[src/rtl/board_status_reader.sv]
// board_status_reader: streams 3-bit cell statuses out of a snapshot of the
// packed board, either one addressed cell or a full raster scan, and counts
// how many scanned cells equal a requested status.
module board_status_reader #(
    parameter int CELLS_X  = 8,
    parameter int CELLS_Y  = 8,
    parameter int STATUS_W = 3
) (
    input  logic                                clk,
    input  logic                                rst,
    input  logic [CELLS_X*CELLS_Y*STATUS_W-1:0] board_state,
    input  logic                                req_valid,
    output logic                                req_ready,
    input  logic                                req_scan,
    input  logic [3:0]                          req_x,
    input  logic [3:0]                          req_y,
    input  logic [STATUS_W-1:0]                 req_match,
    output logic                                rsp_valid,
    input  logic                                rsp_ready,
    output logic [STATUS_W-1:0]                 rsp_status,
    output logic [3:0]                          rsp_x,
    output logic [3:0]                          rsp_y,
    output logic                                rsp_last,
    output logic                                rsp_oob,
    output logic [6:0]                          match_count
);

    localparam int NCELLS = CELLS_X * CELLS_Y;
    localparam int BW     = NCELLS * STATUS_W;
    localparam int IW     = $clog2(NCELLS);

    localparam logic [3:0] X_MAX = 4'(CELLS_X - 1);
    localparam logic [3:0] Y_MAX = 4'(CELLS_Y - 1);

    localparam logic [1:0] S_IDLE   = 2'd0;
    localparam logic [1:0] S_SINGLE = 2'd1;
    localparam logic [1:0] S_SCAN   = 2'd2;

    logic [1:0]          state_q, state_d;
    logic [BW-1:0]       snap_q, snap_d;
    logic [3:0]          x_q, x_d;
    logic [3:0]          y_q, y_d;
    logic [STATUS_W-1:0] match_q, match_d;
    logic [6:0]          cnt_q, cnt_d;

    logic                rsp_valid_q, rsp_valid_d;
    logic [STATUS_W-1:0] rsp_status_q, rsp_status_d;
    logic [3:0]          rsp_x_q, rsp_x_d;
    logic [3:0]          rsp_y_q, rsp_y_d;
    logic                rsp_last_q, rsp_last_d;
    logic                rsp_oob_q, rsp_oob_d;
    logic [6:0]          match_count_q, match_count_d;

    // Coordinates, status and flags of the beat that would be loaded next.
    logic [3:0]          rd_x, rd_y;
    logic [IW-1:0]       rd_idx;
    logic [STATUS_W-1:0] rd_status;
    logic                rd_oob, rd_last, rd_hit;

    logic                hs;
    logic [6:0]          cnt_base;

    // Per-cell view of the snapshot so a cell can be picked by linear index.
    logic [STATUS_W-1:0] snap_cell [NCELLS];
    for (genvar i = 0; i < NCELLS; i++) begin : g_cell
        assign snap_cell[i] = snap_q[i*STATUS_W +: STATUS_W];
    end

    assign req_ready   = (state_q == S_IDLE);
    assign rsp_valid   = rsp_valid_q;
    assign rsp_status  = rsp_status_q;
    assign rsp_x       = rsp_x_q;
    assign rsp_y       = rsp_y_q;
    assign rsp_last    = rsp_last_q;
    assign rsp_oob     = rsp_oob_q;
    assign match_count = match_count_q;

    assign hs = rsp_valid_q && rsp_ready;

    // Pick the next beat's cell: latched coords for a single read, otherwise
    // (0,0) for the first scan beat and the raster successor afterwards.
    always_comb begin
        rd_x = x_q;
        rd_y = y_q;
        if (state_q == S_SCAN) begin
            if (!rsp_valid_q) begin
                rd_x = 4'd0;
                rd_y = 4'd0;
            end else if (rsp_x_q == X_MAX) begin
                rd_x = 4'd0;
                rd_y = rsp_y_q + 4'd1;
            end else begin
                rd_x = rsp_x_q + 4'd1;
                rd_y = rsp_y_q;
            end
        end
        rd_oob    = (state_q == S_SINGLE) && ((rd_x > X_MAX) || (rd_y > Y_MAX));
        rd_idx    = IW'(rd_y) * IW'(CELLS_X) + IW'(rd_x);
        rd_status = rd_oob ? '0 : snap_cell[rd_idx];
        rd_last   = (state_q != S_SCAN) || ((rd_x == X_MAX) && (rd_y == Y_MAX));
        rd_hit    = (rd_status == match_q);
    end

    // Transaction control: accept in IDLE, then present beats until the
    // last one is handshaken. The match count is updated on each handshake
    // and the final total is published together with the last beat.
    always_comb begin
        state_d       = state_q;
        snap_d        = snap_q;
        x_d           = x_q;
        y_d           = y_q;
        match_d       = match_q;
        cnt_d         = cnt_q;
        rsp_valid_d   = rsp_valid_q;
        rsp_status_d  = rsp_status_q;
        rsp_x_d       = rsp_x_q;
        rsp_y_d       = rsp_y_q;
        rsp_last_d    = rsp_last_q;
        rsp_oob_d     = rsp_oob_q;
        match_count_d = match_count_q;

        cnt_base = cnt_q;
        if (hs && (rsp_status_q == match_q)) begin
            cnt_base = cnt_q + 7'd1;
        end

        case (state_q)
            S_IDLE: begin
                if (req_valid) begin
                    state_d       = req_scan ? S_SCAN : S_SINGLE;
                    snap_d        = board_state;
                    x_d           = req_x;
                    y_d           = req_y;
                    match_d       = req_match;
                    cnt_d         = 7'd0;
                    match_count_d = 7'd0;
                end
            end
            S_SINGLE: begin
                if (!rsp_valid_q) begin
                    rsp_valid_d  = 1'b1;
                    rsp_status_d = rd_status;
                    rsp_x_d      = rd_x;
                    rsp_y_d      = rd_y;
                    rsp_last_d   = 1'b1;
                    rsp_oob_d    = rd_oob;
                end else if (hs) begin
                    rsp_valid_d = 1'b0;
                    state_d     = S_IDLE;
                end
            end
            S_SCAN: begin
                if (hs) begin
                    cnt_d = cnt_base;
                end
                if (hs && rsp_last_q) begin
                    rsp_valid_d = 1'b0;
                    state_d     = S_IDLE;
                end else if (!rsp_valid_q || hs) begin
                    rsp_valid_d  = 1'b1;
                    rsp_status_d = rd_status;
                    rsp_x_d      = rd_x;
                    rsp_y_d      = rd_y;
                    rsp_last_d   = rd_last;
                    rsp_oob_d    = 1'b0;
                    if (rd_last) begin
                        match_count_d = cnt_base + {6'd0, rd_hit};
                    end
                end
            end
            default: begin
                state_d     = S_IDLE;
                rsp_valid_d = 1'b0;
            end
        endcase
    end

    // State and registered outputs; reset clears everything including the snapshot.
    always_ff @(posedge clk or posedge rst) begin
        if (rst) begin
            state_q       <= S_IDLE;
            snap_q        <= '0;
            x_q           <= 4'd0;
            y_q           <= 4'd0;
            match_q       <= '0;
            cnt_q         <= 7'd0;
            rsp_valid_q   <= 1'b0;
            rsp_status_q  <= '0;
            rsp_x_q       <= 4'd0;
            rsp_y_q       <= 4'd0;
            rsp_last_q    <= 1'b0;
            rsp_oob_q     <= 1'b0;
            match_count_q <= 7'd0;
        end else begin
            state_q       <= state_d;
            snap_q        <= snap_d;
            x_q           <= x_d;
            y_q           <= y_d;
            match_q       <= match_d;
            cnt_q         <= cnt_d;
            rsp_valid_q   <= rsp_valid_d;
            rsp_status_q  <= rsp_status_d;
            rsp_x_q       <= rsp_x_d;
            rsp_y_q       <= rsp_y_d;
            rsp_last_q    <= rsp_last_d;
            rsp_oob_q     <= rsp_oob_d;
            match_count_q <= match_count_d;
        end
    end

endmodule

[config.mk]
export PLATFORM = ihp-sg13g2
export DESIGN_NAME = board_status_reader
export DESIGN_NICKNAME = d
export VERILOG_FILES = /design/src/rtl/board_status_reader.sv
export SDC_FILE = /design/constraint.sdc
export NUM_CORES = 1
export LEC_CHECK = 0
export BUFFER_PORTS_ARGS = -buffer_cell sg13g2_buf_2
export CELL_PAD_IN_SITES_DETAIL_PLACEMENT = 1
export CELL_PAD_IN_SITES_GLOBAL_PLACEMENT = 1
export CORE_ASPECT_RATIO = 1.1
export CORE_MARGIN = 24
export CORE_UTILIZATION = 40
export DETAILED_ROUTE_END_ITERATION = 12
export PLACE_DENSITY_LB_ADDON = 0.15
export RECOVER_POWER = 100
export SLEW_MARGIN = 0
export SYNTH_ARGS = -nofsm -noshare
export SYNTH_HDL_FRONTEND = slang
export SYNTH_SLANG_ARGS = --single-unit
[constraint.sdc]
create_clock -name clk -period 4.7 [get_ports clk]
set_input_delay 0.235 -clock clk [delete_from_list [all_inputs] [get_ports clk]]
set_output_delay 0.235 -clock clk [all_outputs]
set_load 0.01 [all_outputs]
# [Word-level counts from Yosys, hierarchy flattened]
# Index checks and enable logic that the tools add are counted.
[classes] eq_ne=18 order_cmp=3 n_mux=49 shift=0 add_sub_neg=5 div=0 multipliers=0 n_reduce_logical=18 bitwise=2
[ops] cell="4-bit 2-to-1 mux" n=12
[ops] cell="7-bit 2-to-1 mux" n=6
[ops] cell="7-bit one-hot mux with 2 select lines" n=2
[ops] cell="3-bit binary-select mux with 6-bit select" n=1
[ops] cell="3-bit 2-to-1 mux" n=6
[ops] cell="2-bit inequality test (second input constant)" n=8
[ops] cell="4-bit one-hot mux with 2 select lines" n=2
[ops] cell="4-bit by 3-bit == test with 1-bit output (second input constant)" n=3
[ops] cell="1-bit 2-to-1 mux" n=10
[ops] cell="2-bit 2-to-1 mux" n=5
[ops] cell="4-bit by 1-bit adder with 4-bit output (second input constant)" n=2
[ops] cell="4-bit by 3-bit greater-than comparator with 1-bit output (second input constant)" n=2
[ops] cell="4-bit AND reduction" n=2
[ops] cell="7-bit by 1-bit adder with 7-bit output" n=1
[ops] cell="7-bit by 1-bit adder with 7-bit output (second input constant)" n=1
[ops] cell="7-bit greater-or-equal comparator (second input constant)" n=1
[ops] cell="6-bit inverter with 7-bit output" n=1
[ops] cell="6-bit by 4-bit adder with 6-bit output" n=1
[ops] cell="3-bit == test" n=2
[ops] cell="2-bit one-hot mux with 3 select lines" n=1
[ops] cell="3-bit one-hot mux with 2 select lines" n=1
[ops] cell="1-bit logical AND" n=5
[ops] cell="5-bit AND reduction" n=1
[ops] cell="2-bit by 1-bit inequality test with 1-bit output (second input constant)" n=2
[ops] cell="12 further kinds" n=17
[totals] output_inout_bits=22 ramBits=0 n_memories=0 latch_bits=0 register_bits=233 romBits=0

# [Depth between registers and ports, before layout]
# Gate-level depths: netlist (run 1).
[logic_depth] word_depth=16 ltp_mapped=19 ltp_nobuf=13

# [Worst setup path before layout (run 1)]
# No wires, ideal clock.
[synth_timing] path_kind="flip-flop to flip-flop" from="register state_q[1]" to="register match_count_q[3], in the netlist match_count[3]" arrival_time_ps=2369 path_buffers=5 stages_incl_launch_ff=18 path_slack_ps=2204 synth_period_minus_slack_ps=2496 cell_sequence="dfrbpq_1 buf_8 nor2b_2 buf_4 mux2_1 buf_4 buf_4 mux4_1 mux4_1 a21oi_1 a221oi_1 xor2_1 or4_1 a221oi_1 o21ai_1 buf_4 xor2_1 o21ai_1"
[synth_via] elab_chain_len=14
[synth_lines] element="start, declared" line_no="39" text="logic [1:0] state_q, state_d;"
[synth_lines] element="start signal, assigned" line_no="195" text="state_q <= state_d;"
[synth_lines] element="2-bit == test" line_no="85, 127"
[synth_lines] element="4-bit 2-to-1 mux" line_no="85" text="if (state_q == S_SCAN) begin"
[synth_lines] element="6-bit by 4-bit adder with 6-bit output" line_no="98" text="rd_idx = IW'(rd_y) * IW'(CELLS_X) + IW'(rd_x);"
[synth_lines] element="6-bit inverter with 7-bit output (implied by the code)" line_no="99" text="rd_status = rd_oob ? '0 : snap_cell[rd_idx];"
[synth_lines] element="3-bit binary-select mux with 6-bit select" line_no="99"
[synth_lines] element="3-bit 2-to-1 mux (implied by the code) (2 in series)" line_no="99"
[synth_lines] element="3-bit 2-to-1 mux" line_no="99"
[synth_lines] element="3-bit == test" line_no="101" text="rd_hit = (rd_status == match_q);"
[synth_lines] element="7-bit by 1-bit adder with 7-bit output" line_no="167" text="match_count_d = cnt_base + {6'd0, rd_hit};"
[synth_lines] element="7-bit 2-to-1 mux" line_no="166" text="if (rd_last) begin"
[synth_lines] element="7-bit 2-to-1 mux" line_no="159" text="end else if (!rsp_valid_q || hs) begin"
[synth_lines] element="7-bit 2-to-1 mux" line_no="156" text="if (hs && rsp_last_q) begin"
[synth_lines] element="7-bit one-hot mux with 2 select lines" line_no="127" text="case (state_q)"
[synth_lines] element="end signal, assigned" line_no="207" text="match_count_q <= match_count_d;"
[synth_lines] element="end, declared" line_no="52" text="logic [6:0] match_count_q, match_count_d;"
# Parallel ways exist; a longest one is shown, timed or not. The select of a mux whose other input is x is not followed.
# A chain may end at the register's enable or synchronous reset.

# [Worst setup path in the final report (run 1)]
[layout_timing] from="register rsp_x_q[0], in the netlist rsp_x[0]" to="register match_count_q[3], in the netlist match_count[3]"
[layout_via] elab_chain_len=16
[layout_lines] element="start, declared" line_no="48" text="logic [3:0] rsp_x_q, rsp_x_d;"
[layout_lines] element="start signal, assigned" line_no="203" text="rsp_x_q <= rsp_x_d;"
[layout_lines] element="4-bit by 1-bit adder with 4-bit output or 4-bit by 3-bit == test with 1-bit output (tied branches)" line_no="93, 89"
[layout_lines] element="4-bit 2-to-1 mux" line_no="89" text="end else if (rsp_x_q == X_MAX) begin"
[layout_lines] element="4-bit 2-to-1 mux" line_no="86" text="if (!rsp_valid_q) begin"
[layout_lines] element="4-bit 2-to-1 mux" line_no="85"
[layout_lines] element="6-bit by 4-bit adder with 6-bit output" line_no="98"
[layout_lines] element="6-bit inverter with 7-bit output (implied by the code)" line_no="99"
[layout_lines] element="3-bit binary-select mux with 6-bit select" line_no="99"
[layout_lines] element="3-bit 2-to-1 mux (implied by the code) (2 in series)" line_no="99"
[layout_lines] element="3-bit 2-to-1 mux" line_no="99"
[layout_lines] element="3-bit == test" line_no="101"
[layout_lines] element="7-bit by 1-bit adder with 7-bit output" line_no="167"
[layout_lines] element="7-bit 2-to-1 mux" line_no="166"
[layout_lines] element="7-bit 2-to-1 mux" line_no="159"
[layout_lines] element="7-bit 2-to-1 mux" line_no="156"
[layout_lines] element="7-bit one-hot mux with 2 select lines" line_no="127"
# Parallel ways exist; a longest one is shown, timed or not. The select of a mux whose other input is x is not followed.

==> impl_metrics.csv, run 1 <==
group,metric,value,unit
status,outcome,"complete, no violations",
worst_setup_path,cp_max_fo,8,
worst_setup_path,crit_type,"register to register",
worst_setup_path,cp.arrival,3.84,ns
floorplan,dieHeight,290,um
logic_synthesis,avgSynthCellArea,22.7,um2
logic_synthesis,syn-num-nets,1146,
clock_tree,cts.sinks,233,
clock_tree,clk_path_buf_depth,3,
logic_synthesis,syn_area,21300,um2
clock_tree,clkSlewWorstSetupHoldPaths,0.03,ns
hold_path,whs_endpoint,"snap_q[21]",
final_layout,diodes,0,
timing,setup_tns,0,ns
timing,rsz0062_at_grt,"false",
pwr,p_clk_share,18.0,%
pwr,combPwrFrac,37.0,%
worst_setup_path,start_kind,"register",
pwr,p_total,9.77,mW
final_layout,fill_cells,3227,
clock_tree,clock_latency,0.30,ns
timing,relSlewSlack,80.0,%
drt,via_per_inst,6.47,
logic_synthesis,synth-compound-area-share,4.83,%
timing,final_hold_viol_count,0,
drt,drtIter0Drc,376,
logic_synthesis,yosys_register_bits,233,
hold_path,worstHoldStart,"board_state[21]",
timing,fmax,0.272,GHz
final_layout,register_area,11400,um2
worst_setup_path,rr_endpoint,"match_count[3]",
drt,wl_per_cell,39.8,um
placed_design,dpl.cell_count,1205,
floorplan,tapCellCount,0,
global_routing,antenna_found_initial,0,
logic_synthesis,synthCells,938,
pwr,power.density,390,nW/um2
clock_tree,cts_setup_buffers,0,
timing,skew,0.0110,ns
pwr,internal_power,7.09,mW
drt,antenna_left,0,
placed_design,gp_congestion,0.533,
timing,setup_viol,0,
final_layout,multi_input_area,8800,um2
global_routing,grt_pass1_vias,9287,
floorplan,die_x,268,um
floorplan,initial_core_util,40.7,%
pwr,swShare,27.4,%
pwr,p_sw,2.68,mW
logic_synthesis,synth_mux_area_share,27.0,%
pwr,vdd_drop_max,4440,uV
pwr,cellLeakagePower,1800,nW
worst_setup_path,worst-r2r-setup-slack,1.02,ns
final_layout,nNetsFinal,1454,
drt,wl,49700,um
worst_setup_path,critPathMaxStageDelay,0.46,ns
final_layout,layout-drive-gt1-share,20.4,%
global_routing,grt_first_pass_wirelength,72600,um
logic_synthesis,synth_comb_area_leader,"multiplexers",
clock_tree,cts_hold_buf,0,
floorplan,pin_count,230,
placed_design,dp_hpwl,40900,um
worst_setup_path,rr_startpoint,"rsp_x[0]",
worst_setup_path,crit_slowest_cell,"o21ai_1",
logic_synthesis,synth-simple-area-share,8.00,%
floorplan,core,52400,um2
worst_setup_path,reg2regPathDepth,15,
hold_path,hp-class,"input port to register",
logic_synthesis,ys_seq_area_share,53.6,%
placed_design,place_area,23400,um2
drt,drtPass1Iterations,4,
clock_tree,root_buffer,"buf_8",
floorplan,die-area,77800,um2
global_routing,grtUsageTotal,8.30,%
clock_tree,htreeDepth,3,
global_routing,grt_overflow_total,0,
logic_synthesis,synth_xor_area_share,1.50,%
final_layout,syn2layout_area_growth,17.6,%
timing,post-route-period-util,78.3,%
timing,whs,0.129,ns
final_layout,final_cells,1248,
timing,worst_pin_slew,0.501,ns
drt,route.detailed.drc,0,
floorplan,num_rows,63,
clock_tree,cts.repair.resized,0,
worst_setup_path,worst_ep_required_time,4.86,ns
timing,fanout_violations,0,
logic_synthesis,synth_cell_type_count,37,
worst_setup_path,critPathCaptureType,"register",
timing,finalWorstPathRequiredPeriod,3.68,ns
global_routing,grt_max_degree,9,
job,cap_violations,0,
timing,maxSlewViolCount,0,
pwr,seq_power_share,45.0,%
final_layout,post-route-cell-area,25100,um2
clock_tree,cts_inserted_buffers,39,
logic_synthesis,yosys_warnings,1,
clock_tree,cts_tree,"done",
drt,vias,8075,
worst_setup_path,cp_cell_sequence,"nand2_1 > xor2_1 > o21ai_1 > buf_1 > buf_1 > mux4_1 > a22oi_1 > a21o_1 > a221oi_1 > xor2_1 > or4_1 > a221oi_1 > o21ai_1 > xor2_1 > o21ai_1",
placed_design,port_buffers,229,
hold_path,hold_depth,2,
worst max-delay path, delay by kind of cell, from the launching register on:
kind	cells	cell delay (ns)
muxes	1	0.25
DFF	1	0.26
AOI/OAI and AO/OA	7	1.59
and+or+nand+nor	2	0.35
xor gates and xnor gates	3	0.46
buffers and inverters	2	0.62
power groups by stage:
| stage | registers (mW) | clock network, mW | logic (mW) |
|---|---|---|---|
| 2_1_floorplan | 4.28 | 0 | 2.94 |
| 3_3_place_gp | 4.45 | 0 | 3.59 |
| 3_5_place_dp | 4.44 | 0 | 3.64 |
| 4_1_cts | 4.42 | 1.77 | 3.66 |
| 5_1_grt | 4.50 | 1.85 | 3.93 |
| 6_report | 4.40 | 1.76 | 3.62 |
cell usage after synthesis:
cell / count / area, um2
a21o_1: 9 / 114
a21oi_1: 20 / 181
a21oi_2: 1 / 14.5
a221oi_1: 11 / 160
a22oi_1: 13 / 141
and2_1: 18 / 163
and3_1: 8 / 102
and3_2: 1 / 12.7
and4_1: 6 / 87.1
buf_1: 40 / 290
buf_2: 12 / 109
buf_4: 11 / 160
buf_8: 10 / 236
dfrbpq_1: 233 / 11400
inv_1: 54 / 294
mux2_1: 233 / 4230
mux4_1: 40 / 1520
nand2_1: 40 / 290
nand2_2: 2 / 21.8
nand2b_1: 4 / 36.3
nand2b_2: 1 / 14.5
nand3_1: 30 / 272
nand3b_1: 6 / 76.2
nand4_1: 10 / 109
nor2_1: 28 / 203
nor2_2: 1 / 10.9
nor2b_1: 5 / 45.4
nor2b_2: 1 / 12.7
nor3_1: 7 / 63.5
nor4_1: 3 / 32.7
nor4_2: 2 / 43.5
o21ai_1: 46 / 417
or2_1: 6 / 54.4
or3_1: 3 / 38.1
or4_1: 1 / 14.5
xnor2_1: 12 / 174
xor2_1: 10 / 145
how the worst max path moves through the flow:
stage,start,depth (start not counted),end
after floorplan,rst,1,cnt_q[0]
after global placement,rsp_x[0],14,match_count[3]
after detailed placement,rsp_x[0],15,match_count[3]
after CTS,rsp_x[0],15,match_count[3]
after global routing,rsp_x[0],15,match_count[3]
final,rsp_x[0],15,match_count[3]
stage by stage:
step / setup WS (ns) / util, %
after floorplan: 0.316 / -
after global placement: 1.32 / 44.7
after detailed placement: 1.23 / 44.7
after CTS: 1.21 / 48.0
after global routing: 0.683 / 47.9
final: 1.02 / 47.9
kinds of logic after synthesis:
kind of cell / after synthesis
compound gates: 100
xor+xnor: 22
buf+inv: 127
flops: 233
mux: 273
simple gates: 183
final cells by class:
cell class,count,share of cell area (%)
flip-flops and latches,233,45.5
repair buffers,340,11.3
clock inverters,1,0.0217
multi-input cells,578,35.1
clock buffers,42,6.82
inverters,54,1.17
state kept, by name (all words and copies together), names as in the netlist:
register / count
snap_q: 192
cnt_q: 7
match_count: 7
rsp_x: 4
rsp_y: 4
x_q: 4
y_q: 4
match_q: 3
rsp_status: 3
state_q: 2
rsp_last: 1
rsp_oob: 1
rsp_valid: 1
layout by cell type, fill, tap and decap left out, drive strengths merged:
cell type and n:
a21o 9, and3 9, or2 6, nand2 42
nand3b 6, xnor2 12, a21oi 21, nand4 10
a22oi 13, inv 55, dfrbpq 233, nor4 5
a221oi 11, nand3 30, and2 18, nor2b 6
nor3 7, mux4 40, o21ai 46, and4 6
or3 3, nand2b 5, buf 382, nor2 29
xor2 10, mux2 233, or4 1
routing by layer:
layer	vias to the layer above	GRT usage [%]	routed length [um]
Metal5	-	0	8
Metal4	2	0.0935	502
Metal3	66	13.9	22900
Metal2	3795	19.7	26200
Metal1	4212	-	-
No activity file was read; power rests on OpenSTA's default activity.
==> inputs of run 2 (changes only) <==
- clock period: 4.7 -> 3.5 ns (I/O delays scaled with it)
==> run 2 against run 1 <==
Net effect: utilization rose by 0.35 points; routed wire length fell by 0.19%; first-iteration DRC count decreased by 22%; register-to-register slack lost 0.69 ns; non-clock buffer count grew 14; hold slack got worse by 0.058 ns; clock power grew 34%; largest cell class unchanged; largest power group unchanged.
==> impl_metrics.csv, run 2 (synthesized netlist as in run 1, its figures left out) <==
group,metric,value,unit
floorplan,num_rows,63,
floorplan,pin_count,230,
timing,whs,0.0717,ns
hold_path,hold_depth,2,
drt,via_per_inst,6.49,
clock_tree,cts.sinks,233,
clock_tree,cts.repair.resized,0,
worst_setup_path,cp.arrival,3.33,ns
drt,drtPass1Iterations,4,
timing,setup_viol,0,
pwr,vdd_drop_max,5410,uV
worst_setup_path,cp_max_fo,8,
final_layout,largest-register,"snap_q",
pwr,p_sw,3.59,mW
timing,setup_tns,0,ns
worst_setup_path,crit_slowest_cell,"mux4_1",
clock_tree,clk_path_buf_depth,3,
clock_tree,clock_latency,0.29,ns
timing,final_hold_viol_count,0,
worst_setup_path,rr_endpoint,"match_count[3]",
timing,rsz0062_at_grt,"false",
floorplan,tapCellCount,0,
worst_setup_path,crit_type,"register to register",
global_routing,grtUsageTotal,8.27,%
floorplan,die_x,268,um
floorplan,core,52400,um2
pwr,cellLeakagePower,1780,nW
pwr,combPwrFrac,37.6,%
pwr,swShare,27.2,%
final_layout,largest_register_ff_count,192,
drt,vias,8190,
placed_design,dp_hpwl,40900,um
clock_tree,clkSlewWorstSetupHoldPaths,0.03,ns
hold_path,hp-class,"input port to register",
worst_setup_path,start_kind,"register",
clock_tree,root_buffer,"buf_8",
floorplan,die-area,77800,um2
worst_setup_path,reg2regPathDepth,16,
timing,fanout_violations,0,
status,outcome,"complete, no violations",
final_layout,layout-drive-gt1-share,21.1,%
pwr,internal_power,9.63,mW
worst_setup_path,worst_ep_required_time,3.66,ns
timing,maxSlewViolCount,0,
pwr,p_total,13.2,mW
drt,route.detailed.drc,0,
job,cap_violations,0,
final_layout,layout.cells.most_common_list,"233 x mux2_1, 233 x dfrbpq_1, 212 x buf_2",
timing,skew,0.00871,ns
global_routing,grt_first_pass_wirelength,72800,um
timing,finalWorstPathRequiredPeriod,3.17,ns
hold_path,whs_endpoint,"snap_q[115]",
global_routing,antenna_found_initial,0,
pwr,seq_power_share,44.6,%
global_routing,use_metal3,14.3,%
final_layout,diodes,0,
global_routing,grt_overflow_total,0,
hold_path,worstHoldStart,"board_state[115]",
drt,wl_per_cell,39.3,um
timing,worst_pin_slew,0.392,ns
worst_setup_path,crit_top_cell,"o21ai_1",
worst_setup_path,rr_startpoint,"rsp_x[0]",
worst_setup_path,worst-r2r-setup-slack,0.33,ns
timing,relSlewSlack,84.4,%
final_layout,nNetsFinal,1468,
worst_setup_path,cp_cell_sequence,"nand2_2 > xor2_1 > o21ai_1 > buf_8 > buf_1 > mux4_1 > a21o_1 > nor4_1 > or3_1 > a21oi_1 > or4_1 > a221oi_1 > buf_2 > o21ai_1 > xor2_1 > o21ai_1",
floorplan,dieHeight,290,um
clock_tree,htreeDepth,3,
placed_design,port_buffers,229,
clock_tree,cts_inserted_buffers,39,
timing,post-route-period-util,90.6,%
pwr,p_clk_share,17.8,%
pwr,power.density,524,nW/um2
drt,antenna_left,0,
global_routing,metal2_usage,19.2,%
global_routing,grt_pass1_vias,9390,
floorplan,initial_core_util,40.7,%
final_layout,syn2layout_area_growth,18.5,%
global_routing,use_metal4,0,%
timing,fmax,0.315,GHz
drt,drtIter0Drc,294,
worst_setup_path,critPathCaptureType,"register",
global_routing,grt_max_degree,9,
drt,wl,49600,um
clock_tree,cts_tree,"done",
worst_setup_path,critPathMaxStageDelay,0.33,ns
placed_design,gp_congestion,0.531,
global_routing,grt.busiest_layer,"Metal2",
[run 2: cell count changes in the layout (fill, tap and decap cells not counted), sizes merged]
cell / delta
buf: +14
[run 2: final cells by class]
cell class              instances  area [um2]
inverters                      54         294
multi-input cells             578        8780
fillers                      3251       27100
clock buffers                  42        1710
clock inverters                 1        5.44
flip-flops and latches        233       11400
repair buffers                354        3040
[run 2: how the worst max path moves through the flow]
stage / from / endpoint / slack (ns) / depth (start not counted)
floorplan: state_q[1] / match_count[3] / 1.00 / 17
global placement: state_q[1] / match_count[3] / 0.33 / 14
detailed placement: rsp_x[0] / match_count[3] / 0.19 / 15
CTS: rsp_x[0] / match_count[3] / 0.17 / 15
global route: rsp_valid / match_count[3] / 0.05 / 16
finish: rsp_x[0] / match_count[3] / 0.33 / 16
[run 2: through the flow]
stage,instances,cell area (um2),util (%),setup slack (ns)
CTS,1260,25300,48.3,0.169
finish,1262,25200,48.2,0.329
global placement,1217,23600,45.0,0.333
global route,1262,25200,48.2,0.0538
detailed placement,1217,23600,45.0,0.192
floorplan,938,21300,-,1.00
[run 2: routing by layer]
layer	part of all wire (%)	up-vias	wire length [um]
Metal1	-	4233	-
Metal2	51	3912	25300
Metal3	48	45	23900
Metal4	0.84	0	416
Metal5	0	-	0
[run 2: worst max-delay path, delay by kind of cell, from the launching register on]
family / cells / cell delay, ns
xor gates and xnor gates: 2 / 0.34
and+or+nand+nor: 4 / 0.67
muxes: 1 / 0.33
buffers and inverters: 3 / 0.56
DFF: 1 / 0.28
AOI/OAI and AO/OA: 6 / 0.86
[run 2: repair_timing]
item / CTS / global route
hold endpoints to repair: 0 / 0
hold buffers: 0 / 0
endpoints found under the setup margin: 0 / 3
setup buffers: 0 / 2
[run 2: power by group through the flow]
| stage | logic, mW | clock network [mW] | registers, mW |
|---|---|---|---|
| finish | 4.97 | 2.36 | 5.90 |
| global route | 5.41 | 2.48 | 6.03 |
| CTS | 5.05 | 2.38 | 5.92 |
| detailed placement | 5.02 | 0 | 5.95 |
| global placement | 4.96 | 0 | 5.96 |
| floorplan | 3.94 | 0 | 5.71 |
==> inputs of run 3 (changes only) <==
- CELL_PAD_IN_SITES_DETAIL_PLACEMENT: 1 -> not set
- CELL_PAD_IN_SITES_GLOBAL_PLACEMENT: 1 -> not set
- clock period: 3.5 -> 3.57 ns (I/O delays scaled with it)
==> run 3 against run 2 <==
Net effect: die area did not move; design area fell by 0.29%; critical endpoint unchanged; combinational power fell by 4%; highest routed layer unchanged; critical path type unchanged; register-to-register slack improved by 0.08 ns; cell count fell by 0.40%; clock power fell by 3%; fmax rose by 0.16%; hold slack improved by 0.0027 ns; flip-flop and latch count did not move.
==> impl_metrics.csv, run 3 (synthesized netlist as in run 1, its figures left out) <==
group,metric,value,unit
timing,relSlewSlack,82.0,%
final_layout,largest-register,"snap_q",
floorplan,tapCellCount,0,
drt,via_per_inst,6.44,
pwr,cellLeakagePower,1880,nW
timing,rsz0062_at_grt,"false",
final_layout,layout-drive-gt1-share,21.2,%
drt,drtPass1Iterations,4,
drt,wl,48600,um
clock_tree,htreeDepth,3,
global_routing,grt_first_pass_wirelength,70300,um
hold_path,hp-class,"input port to register",
clock_tree,clkSlewWorstSetupHoldPaths,0.03,ns
pwr,power.density,511,nW/um2
clock_tree,cts_hold_buf,0,
floorplan,initial_core_util,40.7,%
floorplan,core,52400,um2
placed_design,gp_congestion,0.540,
drt,routedLengthmetal2,24700,um
timing,setup_tns,0,ns
worst_setup_path,crit_top_cell,"o21ai_1",
worst_setup_path,crit_type,"register to register",
timing,skew,0.00764,ns
drt,drtIter0Drc,384,
drt,wl_metal4,594,um
pwr,vdd_drop_max,10900,uV
final_layout,nNetsFinal,1463,
timing,post-route-period-util,88.7,%
worst_setup_path,rr_startpoint,"state_q[0]",
worst_setup_path,critPathMaxStageDelay,0.34,ns
worst_setup_path,cp_cell_sequence,"nand2b_1 > buf_1 > nand2_1 > o21ai_1 > buf_1 > buf_2 > mux4_1 > a22oi_1 > a21o_1 > a221oi_1 > xor2_1 > or4_1 > a221oi_1 > o21ai_1 > xor2_1 > o21ai_1",
final_layout,syn2layout_area_growth,18.1,%
placed_design,port_buffers,229,
hold_path,worstHoldStart,"board_state[80]",
clock_tree,cts.sinks,233,
final_layout,largest_register_ff_count,192,
timing,worst_pin_slew,0.452,ns
global_routing,grt_max_degree,9,
timing,fmax,0.316,GHz
timing,maxSlewViolCount,0,
worst_setup_path,start_kind,"register",
placed_design,dpl.cell_count,1214,
clock_tree,cts_tree,"done",
global_routing,grt_pass1_vias,9006,
worst_setup_path,crit_slowest_cell,"a221oi_1",
floorplan,die-area,77800,um2
final_layout,post-route-util,48.1,%
placed_design,post-place-ws,0.355,ns
drt,antenna_left,0,
drt,vias,8089,
clock_tree,cts_setup_buffers,0,
clock_tree,root_buffer,"buf_8",
clock_tree,cts_inserted_buffers,39,
final_layout,diodes,0,
clock_tree,clk_path_buf_depth,3,
global_routing,grtUsageTotal,8.12,%
timing,finalWorstPathRequiredPeriod,3.17,ns
job,cap_violations,0,
clock_tree,clock_latency,0.30,ns
floorplan,die_x,268,um
floorplan,num_rows,63,
global_routing,antenna_found_initial,0,
drt,route.detailed.drc,0,
timing,fin_ws,0.404,ns
worst_setup_path,startpoint,"state_q[0]",
final_layout,final_cells,1257,
global_routing,grt_overflow_total,0,
timing,setup_viol,0,
timing,fanout_violations,0,
floorplan,pin_count,230,
placed_design,dp_hpwl,40100,um
final_layout,layout.cells.most_common_list,"233 x mux2_1, 233 x dfrbpq_1, 215 x buf_2",
status,outcome,"complete, no violations",
timing,final_hold_viol_count,0,
worst_setup_path,worst-r2r-setup-slack,0.40,ns
worst_setup_path,worst_ep_required_time,3.74,ns
worst_setup_path,critPathCaptureType,"register",
drt,dr_wl_metal3,23300,um
drt,top_layer,"Metal4",
worst_setup_path,cp.arrival,3.33,ns
clock_tree,cts.repair.resized,0,
pwr,p_total,12.9,mW
worst_setup_path,cp_max_fo,8,
drt,wl_per_cell,38.7,um
floorplan,dieHeight,290,um
[run 3: worst paths after layout]
kind / to / depth (start not counted)
max: match_count[3] / 16
min: snap_q[80] / 2
max reg2reg: match_count[3] / 16
min reg2reg: match_count[3] / 2
max in group asynchronous: snap_q[0] / 6
min in group asynchronous: snap_q[74] / 2
[run 3: worst max-delay path, delay by kind of cell, from the launching register on]
kind,cells,cell delay (ns)
XOR/XNOR,2,0.28
AO/OA/AOI/OAI,7,1.24
multiplexers,1,0.22
flip-flops,1,0.21
buffers and inverters,3,0.59
AND/OR/NAND/NOR,3,0.50
[run 3: final cells by class]
type	instances	area [um2]
flip-flops and latches	233	11400
inverters	54	294
clock inverters	1	5.44
repair buffers	349	2960
fillers	2952	27200
clock buffers	42	1710
multi-input cells	578	8790
[run 3: per-layer routing]
layer	global-route usage (%)	vias up
Metal1	-	4225
Metal2	19.0	3786
Metal3	13.9	78
Metal4	0	0
Metal5	0	-
[run 3: power by group]
group / switching, mW / total [mW] / internal, mW
Combinational: 2.14 / 4.78 / 2.63
Sequential: 0.558 / 5.80 / 5.24
Clock: 0.774 / 2.30 / 1.53
[run 3: per-stage QoR]
stage	area (um2)	hold WS, ns
global placement	23500	0.275
detailed placement	23500	0.284
global route	25200	0.0308
CTS	25200	0.0429
finish	25200	0.0744
floorplan	21300	0.268
